$ cat src/rtl/fetch_decode_stage.sv
// Instruction-fetch stage with IF/ID pipeline register: PC, redirects from the
// Controller, stall/flush handling and combinational decode field slicing.
module fetch_decode_stage #(
  parameter logic [31:0] RESET_PC = 32'h0000_0000,
  parameter logic [31:0] NOP_WORD = 32'h0000_0000
) (
  input  logic        Clk,
  input  logic        Reset,
  input  logic        Stall,
  input  logic        Flush,
  input  logic        Branch,
  input  logic        Jump,
  input  logic        JumpReg,
  input  logic [31:0] JumpRegAddr,
  output logic [31:0] ImemAddr,
  input  logic [31:0] ImemData,
  output logic [31:0] PC,
  output logic [31:0] Instruction,
  output logic [31:0] PCPlus4,
  output logic        Valid,
  output logic [5:0]  OPCode,
  output logic [5:0]  Function,
  output logic [4:0]  TargetReg,
  output logic [4:0]  Rs,
  output logic [4:0]  Rd,
  output logic [15:0] Imm,
  output logic [31:0] FetchCount
);

  typedef enum logic [1:0] {
    ACT_HOLD,
    ACT_REDIRECT,
    ACT_FLUSH,
    ACT_FETCH
  } action_t;

  logic [31:0] pc_q;
  logic [31:0] instr_q;
  logic [31:0] pc_plus4_q;
  logic        valid_q;
  logic [31:0] count_q;

  action_t     action;
  logic        redir;
  logic [31:0] seq_pc;
  logic [31:0] branch_off;
  logic [31:0] branch_target;
  logic [31:0] jump_target;
  logic [31:0] target;

  assign seq_pc        = pc_q + 32'd4;
  assign branch_off    = {{14{instr_q[15]}}, instr_q[15:0], 2'b00};
  assign branch_target = pc_plus4_q + branch_off;
  assign jump_target   = {pc_plus4_q[31:28], instr_q[25:0], 2'b00};

  // Redirect requests only count for a real instruction sitting in IF/ID.
  assign redir = valid_q & (JumpReg | Jump | Branch);

  always_comb begin
    target = branch_target;
    if (JumpReg) begin
      target = JumpRegAddr;
    end else if (Jump) begin
      target = jump_target;
    end
  end

  always_comb begin
    action = ACT_FETCH;
    if (Stall) begin
      action = ACT_HOLD;
    end else if (redir) begin
      action = ACT_REDIRECT;
    end else if (Flush) begin
      action = ACT_FLUSH;
    end
  end

  always_ff @(posedge Clk) begin
    if (Reset) begin
      pc_q       <= RESET_PC;
      instr_q    <= NOP_WORD;
      pc_plus4_q <= '0;
      valid_q    <= 1'b0;
      count_q    <= '0;
    end else begin
      unique case (action)
        ACT_HOLD: begin
          if (Flush) begin
            instr_q <= NOP_WORD;
            valid_q <= 1'b0;
          end
        end
        ACT_REDIRECT: begin
          pc_q    <= target;
          instr_q <= NOP_WORD;
          valid_q <= 1'b0;
        end
        ACT_FLUSH: begin
          pc_q    <= seq_pc;
          instr_q <= NOP_WORD;
          valid_q <= 1'b0;
        end
        ACT_FETCH: begin
          pc_q       <= seq_pc;
          instr_q    <= ImemData;
          pc_plus4_q <= seq_pc;
          valid_q    <= 1'b1;
          count_q    <= count_q + 32'd1;
        end
      endcase
    end
  end

  assign ImemAddr    = pc_q;
  assign PC          = pc_q;
  assign Instruction = instr_q;
  assign PCPlus4     = pc_plus4_q;
  assign Valid       = valid_q;
  assign FetchCount  = count_q;

  assign OPCode    = instr_q[31:26];
  assign Function  = instr_q[5:0];
  assign TargetReg = instr_q[20:16];
  assign Rs        = instr_q[25:21];
  assign Rd        = instr_q[15:11];
  assign Imm       = instr_q[15:0];

endmodule

$ cat config.mk
export PLATFORM = asap7
export DESIGN_NAME = fetch_decode_stage
export DESIGN_NICKNAME = d
export VERILOG_FILES = /design/src/rtl/fetch_decode_stage.sv
export SDC_FILE = /design/constraint.sdc
export NUM_CORES = 1
export LEC_CHECK = 0
export BUFFER_PORTS_ARGS = -buffer_cell BUFx2_ASAP7_75t_R
export CORE_ASPECT_RATIO = 0.75
export CORE_MARGIN = 1
export CORE_UTILIZATION = 55
export CORNER = BC
export DETAILED_ROUTE_END_ITERATION = 10
export PLACE_DENSITY = 0.83
export SLEW_MARGIN = 20
export SYNTH_ARGS = -nofsm -noshare
export SYNTH_HDL_FRONTEND = slang
export SYNTH_SLANG_ARGS = --single-unit
$ cat constraint.sdc
# times in ps, capacitances in fF
create_clock -name Clk -period 370 [get_ports Clk]
set_input_delay 55.5 -clock Clk [delete_from_list [all_inputs] [get_ports Clk]]
set_output_delay 55.5 -clock Clk [all_outputs]
set_load 2 [all_outputs]
==> After elaboration in Yosys (flattened, before gate mapping) <==
Index checks and enable logic that the tools add are counted.
W data, S select, Z words.
{ "word_totals": {"wordCells": 29, "latch_bits": 0, "mem_count": 0, "rom_bits": 0, "ff_bits": 129, "ram_bits": 0, "output_inout_bits": 204} }
{ "op_classes": {"reduce_logical": 4, "n_shift": 0, "mux": 10, "eq_ne": 4, "div_mod_pow": 0, "addsub": 3, "n_lt_le_gt_ge": 0, "multipliers": 0, "bitwise": 3} }
{ "op_table": {"columns": ["operator", "n"], "rows": [
  ["$mux W32", 3],
  ["$pmux W32 S3", 1],
  ["$pmux W32 S2", 1],
  ["$add A32 B1 Y32 const B", 1],
  ["$add A32 B3 Y32 const B", 1],
  ["$add A32 B32 Y32", 1],
  ["$eq A2 B2 Y1 const B", 2],
  ["$mux W2", 2],
  ["$reduce_or A2 Y1", 2],
  ["$pmux W1 S3", 1],
  ["$eq A2 B1 Y1 const B", 1],
  ["$logic_not A2 Y1", 1],
  ["$mux W1", 2],
  ["$ne A2 B2 Y1 const B", 1],
  ["$or A1 B1 Y1", 2],
  ["$reduce_bool A2 Y1", 1],
  ["$and A1 B1 Y1", 1]
]} }

==> Depth between registers and ports, before layout <==
Gate-level depths: netlist of the first run.
{ "logic_depth": {"word_depth": 8, "depth_mapped": 11, "mapped_depth_nobuf": 11} }

==> Least setup slack after synthesis of the first run <==
No wires, ideal clock.
{ "synth_path": {"path_type": "input -> register", "startpoint": "input port Jump", "endpoint": "register count_q[31], in the netlist FetchCount[31]", "path_slack_ps": 20.7, "path_buffers": 2, "setup_time_ps": 15.0, "path_stages": 11, "arrival_time_ps": 334.2, "required_time_ps": 355.0, "cell_sequence": "BUFx2 -> OR3x1 -> AO211x2 -> OR4x1 -> BUFx2 -> OR4x1 -> OR3x1 -> OR3x1 -> OR3x1 -> XNOR2x2 -> AND2x2"} }
{ "synth_between": {"elab_chain_cells": 6} }
{ "synth_rtl": {"columns": ["element", "line", "rtl"], "rows": [
  ["start, declared", "12", "input logic Jump,"],
  ["$or A1 B1 Y1 (2 in a row)", "57", "assign redir = valid_q & (JumpReg | Jump | Branch);"],
  ["$and A1 B1 Y1", "57", null],
  ["$mux W2", "72", "end else if (redir) begin"],
  ["$mux W2", "70", "if (Stall) begin"],
  ["$eq A2 B2 Y1", "87", "unique case (action)"],
  ["end signal, assigned", "109", "count_q <= count_q + 32'd1;"],
  ["end, declared", "41", "logic [31:0] count_q;"]
]} }
No other way between the ends.
A chain may end at the register's enable or synchronous reset.

==> Worst setup path after layout of the first run <==
{ "layout_path": {"startpoint": "register pc_q[4], in the netlist ImemAddr[4]", "endpoint": "register pc_q[26], in the netlist ImemAddr[26]"} }
{ "layout_between": {"elab_chain_cells": 2} }
{ "layout_rtl": {"columns": ["element", "line", "rtl"], "rows": [
  ["start, declared", "37", "logic [31:0] pc_q;"],
  ["start signal, assigned", "95", "pc_q <= target;"],
  ["start signal, assigned", "100", "pc_q <= seq_pc;"],
  ["start signal, assigned", "105", "pc_q <= seq_pc;"],
  ["$add A32 B3 Y32", "51", "assign seq_pc = pc_q + 32'd4;"],
  ["$pmux W32 S2", "87", null]
]} }
No other way between the ends.

==> reports/qor.csv, run 1 <==
stage;metric;value;unit
clocking;cts.path.max_buffers;2;
finish;regArea;37.62;um2
timing;setup_viol;0;
power;p_seq_share;38.3;%
routing;postRouteAntennaNets;0;
timing;worstMarginPinSlew;241.5;ps
power;switchingPower;0.4038;mW
power;leakage;110.0;nW
routing;wl;3.706;mm
clocking;cts_buffers;17;
setup_path;cp_cell_sequence;OR5x1 > OR5x1 > OR5x1 > OR4x2 > OR2x6 > XNOR2x1 > AO21x1 > OR5x1 > OA211x2;
hold_path;min-delay-path-class;primary input to flip-flop;
finish;n_antenna_cell;0;
logic_synthesis;avgSynthCellArea;0.1147;um2
routing;vias;11721;
clocking;hold_buffers;0;
logic_synthesis;synth.distinct_cells;41;
timing;min_period;338.8;ps
setup_path;crit_top_cell;OR5x1;
power;switching_share;26.88;%
logic_synthesis;yosysTopAreaCell;DFFHQNx1;
power;ir_worst_vdd;4.433;mV
routing;drt_pass1_iterations;4;
floorplan;row_count;50;
timing;slew_headroom;24.54;%
placed_design;io_buffer_count;274;
timing;fin_crit_sh;91.57;%
global_routing;grt_max_degree;73;
finish;fill_cells;1303;
routing;post-route-drc-count;0;
placed_design;gp_congestion;0.6198;
finish;multi_input_comb_area;82.00;um2
clocking;clk_pin_slew_worst_paths;11;ps
floorplan;die_w;20.28;um
power;p_clk_share;44.1;%
clocking;cts_tree;built;
power;p_comb_share;17.6;%
timing;setup_tns;0;ps
logic_synthesis;yosys-top-cells-area;DFFHQNx1 (27%), BUFx2 (8.4%), XNOR2x2 (7.4%), AND2x2 (5.3%), NAND2x1 (5.0%);
floorplan;ioPinCount;275;
timing;drv_slew;0;
clocking;cts.sinks;129;
power;power.density;9591;nW/um2
global_routing;overflow;0;
clocking;clk_latency;63;ps
clocking;post-cts-setup-buffer-count;0;
finish;nets;1424;
routing;wl_per_cell;2.531;um
routing;viasPerCell;8.006;
setup_path;worstPathMaxFanout;6;
setup_path;crit_required;429;ps
flow_run;max_cap_viol_count;0;
logic_synthesis;syn_inst;1202;
finish;final_core_utilization;63.57;%
logic_synthesis;synthTopCellsByCount;BUFx2 (159), INVx1 (146), DFFHQNx1 (129), AND2x2 (83), NAND2x1 (79);
clocking;cts_resized;0;
logic_synthesis;yosysWarnings;1;
setup_path;critPathMaxStageDelay;48;ps
timing;rsz0062_at_grt;false;
setup_path;worst-setup-path-type;flip-flop to flip-flop;
clocking;clockRootBuffer;BUFx4;
placed_design;dpl.hpwl;2.821;mm
logic_synthesis;syn_nets;1274;
floorplan;die_h;15.71;um
setup_path;cp_slowest_cell;OR5x1;
timing;hold_viol;0;
timing;skew;4.901;ps
global_routing;grt_pass1_wl;5.474;mm
routing;drt_iter0_markers;341;
floorplan;core;246.4;um2
finish;syn_to_final_growth;13.59;%
timing;max_freq;2952;MHz
logic_synthesis;synth_top_cell_area_share;27.28;%
logic_synthesis;synth_ff_type;DFFHQNx1;
logic_synthesis;synth_seq_cells;129;
floorplan;die-area;318.7;um2
timing;final.setup.worst_slack;31.20;ps
placed_design;place_ws;21.94;ps
setup_path;crit_path_end_kind;flip-flop;
floorplan;start_util;55.97;%
run_status;outcome;finished, final reports clean;
timing;hold_slack;11.28;ps
logic_synthesis;yosysMostFrequentCell;BUFx2;
logic_synthesis;synthArstFlopShare;0;%
finish;drive_gt1_share;49.12;%
global_routing;grt_pass1_vias;10409;
setup_path;worst_ep_arrival_time;397;ps
logic_synthesis;ys_seq_area_share;27.28;%
setup_path;worstSetupStartpointType;flip-flop;
global_routing;grt.total_usage;13.60;%
logic_synthesis;syn_area;137.9;um2
power;p_int;1.098;mW
clocking;htreeDepth;4;
setup_path;rrSetupSlack;31;ps
-- area by class of cell --
cell class | instances | share of cell area (%)
sequential | 129 | 24.01
timing repair buffer | 293 | 13.89
multi-input combinational | 765 | 52.35
tap | 100 | 1.861
inverter | 146 | 4.086
clock buffer | 23 | 3.360
clock inverter | 8 | 0.4468
-- final timing paths --
check	start	end	cells past startpoint
worst min register to register	FetchCount[24]$_SDFFE_PP0P_	FetchCount[24]$_SDFFE_PP0P_	2
worst max-delay path	ImemAddr[4]$_SDFFE_PP0P_	ImemAddr[26]$_SDFFE_PP0P_	9
worst min-delay path	JumpRegAddr[28]	ImemAddr[28]$_SDFFE_PP0P_	3
worst max register to register	ImemAddr[4]$_SDFFE_PP0P_	ImemAddr[26]$_SDFFE_PP0P_	9
-- through the flow --
step,cells,power [mW],cell area [um2]
after floorplan,1202,0.7987,137.9
after global placement,1433,0.8512,150.7
after detailed placement,1433,0.8532,150.7
after CTS,1464,1.500,156.6
after global routing,1464,1.530,156.6
final,1464,1.502,156.6
-- cells in the final DEF, fill, tap and decap left out, types with 4 or more instances in the layout --
master	instances
AND2x2	83
AND3x1	49
AND4x1	14
AO21x1	67
AO221x1	12
AO22x1	5
AO32x1	45
AOI211x1	4
AOI21x1	11
BUFx10	16
BUFx2	274
BUFx3	17
DFFHQNx1	129
INVx1	145
INVx3	5
MAJx2	10
NAND2x1	79
NOR2x1	21
OA211x2	59
OA21x2	52
OA22x2	9
OAI21x1	22
OR2x2	49
OR3x1	45
OR4x1	25
OR5x1	12
XNOR2x2	64
XOR2x2	8
-- routing by layer --
layer / global-route usage [%] / vias to the layer above / routed length (um)
M1: - / 4339 / -
M2: 33.52 / 6113 / 1356
M3: 24.00 / 1118 / 1563
M4: 6.391 / 149 / 661
M5: 2.900 / 2 / 123
M6: 0 / 0 / 1
M7: 0 / - / 0
-- registers in the layout, indices dropped and copies added, names as in the netlist --
signal	flops
FetchCount	32
ImemAddr	32
Instruction	32
PCPlus4	32
Valid	1
-- worst max-delay path: cells and delay by family, from the launching register on --
family,cells,cell delay (ps)
and+or+nand+nor,6,228
DFF,1,45
AOI/OAI and AO/OA,2,44
xor gates and xnor gates,1,16
-- power by group through the flow --
stage          clock network, mW  registers, mW  logic [mW]
4_1_cts                    0.662          0.575       0.263
3_5_place_dp                   0          0.591       0.262
6_report                   0.662          0.575       0.265
3_3_place_gp                   0          0.591       0.261
5_1_grt                    0.680          0.576       0.274
2_1_floorplan                  0          0.578       0.221
-- cells by family (layout without fill, tap and decap cells) --
family,after synthesis,after routing,share of synthesized area (%)
simple gates,383,383,25.19
flops,129,129,27.28
buf+inv,308,470,13.27
xor+xnor,73,73,8.500
fa+ha+maj,11,11,1.099
compound gates,298,298,24.66
No activity file was read; power rests on OpenSTA's default activity.
==> run 2: changes to the inputs <==
ABC_AREA = 1   (was default)
CORE_UTILIZATION = 56   (was 55)
==> run 2 against run 1 <==
Global-route usage is 0.21 points higher. Core utilization hardly changed. Largest cell class unchanged. Clock skew is 0.91 ps lower. Design area is 11% higher. Setup slack better by 52 ps. Die area is 9.6% higher. Cell count is 15% higher. Register-to-register slack better by 52 ps.
==> reports/qor.csv, run 2 <==
stage;metric;value;unit
run_status;outcome;finished, final reports clean;
logic_synthesis;syn_area;155.6;um2
timing;min_period;287.2;ps
logic_synthesis;syn_inst;1408;
timing;slew_headroom;54.53;%
floorplan;die_h;16.44;um
power;total_power;1.509;mW
clocking;cts_buffers;17;
global_routing;grt_pass1_vias;11740;
finish;fill_cells;1510;
floorplan;ioPinCount;275;
logic_synthesis;synth_xor_area_share;6.597;%
logic_synthesis;avgSynthCellArea;0.1105;um2
finish;drive_gt1_share;37.21;%
finish;final_cell_mix;BUFx2 (278), INVx1 (229), OA21x2 (135), NOR2x1 (131), DFFHQNx1 (129);
logic_synthesis;synth-compound-area-share;32.45;%
setup_path;worstPathMaxFanout;11;
logic_synthesis;synthTopCellsByCount;INVx1 (230), BUFx2 (141), OA21x2 (135), NOR2x1 (131), DFFHQNx1 (129);
routing;vias;12939;
routing;viasPerCell;7.661;
logic_synthesis;yosysWarnings;1;
routing;wl_per_cell;2.405;um
floorplan;start_util;56.72;%
finish;nets;1644;
finish;n_antenna_cell;0;
flow_run;max_cap_viol_count;0;
timing;worstMarginPinSlew;145.5;ps
clocking;clockRootBuffer;BUFx4;
timing;max_freq;3481;MHz
power;power.density;8650;nW/um2
timing;fin_crit_sh;77.63;%
power;leakage;111.5;nW
clocking;cts_tree;built;
logic_synthesis;yosysTopAreaCell;DFFHQNx1;
global_routing;grt_max_degree;57;
clocking;cts.path.max_buffers;2;
timing;hold_viol;0;
finish;regArea;37.62;um2
floorplan;die-area;349.2;um2
clocking;clk_pin_slew_worst_paths;12;ps
timing;skew;3.989;ps
finish;layout_commonest_cell;BUFx2;
floorplan;core;274.3;um2
setup_path;worst-setup-path-type;flip-flop to flip-flop;
clocking;htreeDepth;4;
placed_design;dpl.hpwl;3.215;mm
hold_path;min-delay-path-class;primary input to flip-flop;
setup_path;worst_ep_arrival_time;335;ps
floorplan;row_count;53;
routing;wl_m2;1.498;mm
logic_synthesis;synth_seq_cells;129;
logic_synthesis;synthArstFlopShare;0;%
power;ir_worst_vdd;4.286;mV
logic_synthesis;synth.distinct_cells;37;
logic_synthesis;synth_top_cell_area_share;24.18;%
setup_path;crit_required;418;ps
placed_design;io_buffer_count;274;
routing;wl_m4;640;um
routing;wl_m3;1.776;mm
clocking;post-cts-setup-buffer-count;0;
clocking;cts.sinks;129;
clocking;cts_resized;0;
logic_synthesis;yosysMostFrequentCell;INVx1;
timing;rsz0062_at_grt;false;
routing;wl;4.062;mm
logic_synthesis;ys_seq_area_share;24.18;%
routing;drt_pass1_iterations;4;
logic_synthesis;synth_ff_type;DFFHQNx1;
routing;drt_iter0_markers;234;
timing;setup_tns;0;ps
logic_synthesis;syn_nets;1480;
clocking;hold_buffers;0;
timing;drv_slew;0;
global_routing;grt_pass1_wl;6.113;mm
finish;syn_to_final_growth;12.16;%
placed_design;gp_congestion;0.6460;
global_routing;overflow;0;
logic_synthesis;synth-simple-area-share;23.04;%
routing;post-route-drc-count;0;
finish;multi_input_comb_area;96.94;um2
routing;postRouteAntennaNets;0;
timing;setup_viol;0;
clocking;clk_latency;63;ps
setup_path;crit_path_end_kind;flip-flop;
floorplan;die_w;21.25;um
global_routing;grt.total_usage;13.81;%
setup_path;worstSetupStartpointType;flip-flop;
logic_synthesis;synth_comb_area_leader;compound AO/OA/AOI/OAI gates;
logic_synthesis;yosys-top-cells-area;DFFHQNx1 (24%), AOI21x1 (9.5%), OA21x2 (8.9%), NOR2x1 (7.4%), BUFx2 (6.6%);
logic_synthesis;synth_fa_ha_area_share;0.2155;%
## run 2: cell count changes in the layout (fill, tap and decap cells not counted), sizes merged, moves of 21 or more
cell	previous run	this run
AND2	83	50
AND3	49	26
AOI21	11	127
INV	154	233
NAND2	79	113
NAND3	1	22
NOR2	21	136
OA21	52	135
OA211	59	5
OAI21	22	88
OR2	50	1
OR3	45	0
XNOR2	65	25
XOR2	8	39
## run 2: cell type report
class / count / share of cell area (%)
multi-input cells: 902 / 55.55
flip-flops and latches: 129 / 21.56
repair buffers: 291 / 12.33
inverters: 231 / 5.807
clock buffers: 28 / 2.899
well taps: 106 / 1.771
clock inverters: 2 / 0.08355
## run 2: power by group
group          internal [mW]  switching (mW)
combinational          0.150           0.187
clock                  0.375           0.217
sequential             0.554          0.0261
total                   1.08           0.431
## run 2: logic make-up after synthesis
kind of cell,count (synthesis)
flip-flops,129
buffers and inverters,377
XOR/XNOR,64
adder cells (fa/ha/maj),2
AND/OR/NAND/NOR,373
AO/OA/AOI/OAI,463
## run 2: critical path: stages, from the launching register on
cell	delay (ps)
DFFHQNx1	69
BUFx6f	28
XNOR2x2	29
NOR2x1	19
NAND2x1	24
NOR2x1	20
NAND2x1	18
INVx1	10
OAI21x1	8
NAND3x1	9
AOI21x1	12
OAI21x1	11
AOI21x1	9
## run 2: metrics by stage
step           instance area (um2)  hold slack, ps  setup slack (ps)  std cells  util [%]
2_1_floorplan                155.6           37.52             119.1       1408         -
3_3_place_gp                 169.3           38.78             92.59       1659     61.72
3_5_place_dp                 169.3           39.21             87.54       1659     61.72
4_1_cts                      174.5           17.18             88.57       1689     63.61
5_1_grt                      174.5           16.67             76.97       1689     63.61
6_report                     174.5           19.83             82.76       1689     63.61
## run 2: path summary, 6_finish.rpt
check / from / endpoint / slack, ps / depth (start not counted)
setup / recovery: Instruction[15]$_SDFFE_PP0P_ / ImemAddr[31]$_SDFFE_PP0P_ / 83 / 12
hold / removal: JumpRegAddr[4] / ImemAddr[4]$_SDFFE_PP0P_ / 20 / 4
setup reg to reg: Instruction[15]$_SDFFE_PP0P_ / ImemAddr[31]$_SDFFE_PP0P_ / 83 / 12
hold reg to reg: FetchCount[23]$_SDFFE_PP0P_ / FetchCount[23]$_SDFFE_PP0P_ / 40 / 1
## run 2: metal layers
metal,part of all wire [%],GRT usage (%),vias to the layer above
M3,44,25.81,1099
M4,16,5.771,159
M5,3.6,2.813,0
M7,0,0,-
M1,-,-,4822
M2,37,33.10,6859
M6,0,0,0
==> run 3: changes to the inputs <==
CORE_UTILIZATION = 51   (was 56)
PLACE_DENSITY = 0.8   (was 0.83)
clock period = 236 ps   (was 370 ps; I/O delays follow)
==> run 3 against run 2 <==
The run now ends with setup timing unresolved. Core utilization decreased by 0.31 points. Total power rose by 63%. Global-route usage hardly changed. Design area grew 8.5%. Worst hold slack got worse by 17 ps. Clock skew up 0.57 ps. First-iteration DRC count fell by 11%. Cell count up 9.8%. Maximum frequency is 20% higher. Clock power is 62% higher. Sequential share of layout area decreased by 1.7 points. Critical path depth is 1 higher. Largest cell class unchanged. Highest routed layer unchanged.
==> reports/qor.csv, run 3 (same netlist as run 2, synthesis figures left out) <==
stage;metric;value;unit
finish;final_cell_mix;BUFx2 (322), INVx1 (225), OA21x2 (135), NOR2x1 (127), AOI21x1 (127);
setup_path;crit_path_end_kind;flip-flop;
floorplan;ioPinCount;275;
power;switchingPower;0.7609;mW
routing;wl_m2;1.535;mm
clocking;cts.sinks;129;
placed_design;gp_congestion;0.6400;
placed_design;placed_area;178.1;um2
global_routing;grt.total_usage;13.77;%
setup_path;critPathMaxStageDelay;39;ps
routing;wl;4.391;mm
global_routing;grt_pass1_vias;12473;
flow_run;max_cap_viol_count;0;
hold_path;min-delay-path-class;primary input to flip-flop;
routing;wl_per_cell;2.368;um
floorplan;core;299.1;um2
timing;skew;4.564;ps
power;p_seq_share;36.5;%
finish;layout_commonest_cell;BUFx2;
timing;setup_viol;3;
finish;syn_to_final_growth;21.70;%
finish;n_antenna_cell;0;
floorplan;start_util;52.02;%
setup_path;worst_ep_arrival_time;289;ps
power;ir_worst_vdd;6.353;mV
setup_path;worstPathMaxFanout;18;
timing;final.setup.worst_slack;-3.153;ps
placed_design;dp.cells;1754;
routing;viasPerCell;7.388;
power;total_power;2.459;mW
timing;setup_tns;-5.871;ps
routing;vias;13697;
run_status;failed_checks;setup timing;
timing;slew_headroom;59.21;%
routing;wl_m3;2.005;mm
timing;drv_slew;0;
clocking;cts.path.max_buffers;2;
floorplan;die_w;22.17;um
global_routing;grt_pass1_wl;6.614;mm
clocking;clockRootBuffer;BUFx4;
setup_path;cp_cell_sequence;BUFx6f > XOR2x2 > INVx1 > NOR2x1 > NAND2x1 > NOR2x1 > NAND2x1 > INVx1 > OAI21x1 > NAND3x1 > AOI21x1 > OAI21x1 > AOI21x1;
timing;fin_crit_sh;101.3;%
timing;min_period;239.2;ps
power;p_int;1.698;mW
floorplan;die_h;17.13;um
placed_design;dpl.hpwl;3.442;mm
finish;nets;1803;
routing;post-route-drc-count;0;
clocking;htreeDepth;4;
routing;drt_pass1_iterations;4;
finish;drive_gt1_share;44.04;%
timing;worstMarginPinSlew;130.5;ps
timing;rsz0062_at_grt;true;
timing;hold_slack;2.878;ps
setup_path;crit_required;286;ps
power;p_comb_share;24.5;%
routing;wl_m4;704;um
routing;postRouteAntennaNets;0;
setup_path;worst-setup-path-type;flip-flop to flip-flop;
finish;final_core_utilization;63.30;%
placed_design;place_ws;-1.552;ps
run_status;outcome;finished with violations;
timing;hold_viol;0;
floorplan;die-area;379.6;um2
placed_design;io_buffer_count;274;
power;leakage;128.6;nW
clocking;cts_tree;built;
power;p_clk_share;39.0;%
global_routing;grt_max_degree;39;
clocking;cts_buffers;17;
finish;design_area;189.4;um2
power;power.density;12990;nW/um2
clocking;clk_latency;64;ps
routing;drt_iter0_markers;208;
power;switching_share;30.94;%
timing;max_freq;4181;MHz
setup_path;worstSetupStartpointType;flip-flop;
setup_path;cp_slowest_cell;DFFHQNx1;
finish;instances_no_fill;1854;
clocking;clk_pin_slew_worst_paths;13;ps
global_routing;overflow;0;
floorplan;row_count;55;
-- run 3: cell types whose count changed in the layout (fill, tap and decap cells not counted), sizes merged --
cell | previous run | this run
INV | 233 | 243
BUF | 319 | 470
-- run 3: final timing paths --
kind	slack, ps	from	cells past startpoint	to
setup / recovery	-3	Instruction[15]$_SDFFE_PP0P_	13	ImemAddr[31]$_SDFFE_PP0P_
hold / removal	3	ImemData[19]	3	Instruction[19]$_SDFFE_PP0P_
setup reg to reg	-3	Instruction[15]$_SDFFE_PP0P_	13	ImemAddr[31]$_SDFFE_PP0P_
hold reg to reg	40	FetchCount[23]$_SDFFE_PP0P_	1	FetchCount[23]$_SDFFE_PP0P_
-- run 3: area by class of cell --
type	count	area, um2
clock buffer	20	4.272
clock inverter	12	1.166
fill	1519	109.8
inverter	231	10.19
multi-input combinational	902	97.54
sequential	129	37.66
tap	110	3.208
timing repair buffer	450	35.31
-- run 3: routing by layer --
layer  share of wire [%]  vias to the layer above  global-route usage [%]
M7                     0                        -                       0
M6                     0                        0                       0
M5                   3.3                        0                   3.240
M4                    16                      190                   5.546
M3                    46                     1195                   26.21
M2                    35                     7169                   32.43
M1                     -                     5143                       -
-- run 3: timing repair --
item                                    4_1_cts  5_1_grt
gates cloned                                  0        0
pin swaps                                    12       28
hold buffers                                 38       10
endpoints found under the hold margin        38       10
resized for setup                             4        9
setup buffers                                 6       14
endpoints found under the setup margin        5       24
-- run 3: power groups by stage --
stage	sequential [mW]	clock, mW	combinational, mW
global placement	0.923	0	0.569
CTS	0.899	0.957	0.592
detailed placement	0.923	0	0.573
finish	0.899	0.958	0.602
global route	0.899	0.988	0.623
floorplan	0.921	0	0.431
-- run 3: worst max-delay path, delay by kind of cell, from the launching register on --
kind	cells	cell delay (ps)
xor gates and xnor gates	1	26
and+or+nand+nor	5	70
AOI/OAI and AO/OA	4	38
buffers and inverters	3	46
DFF	1	39
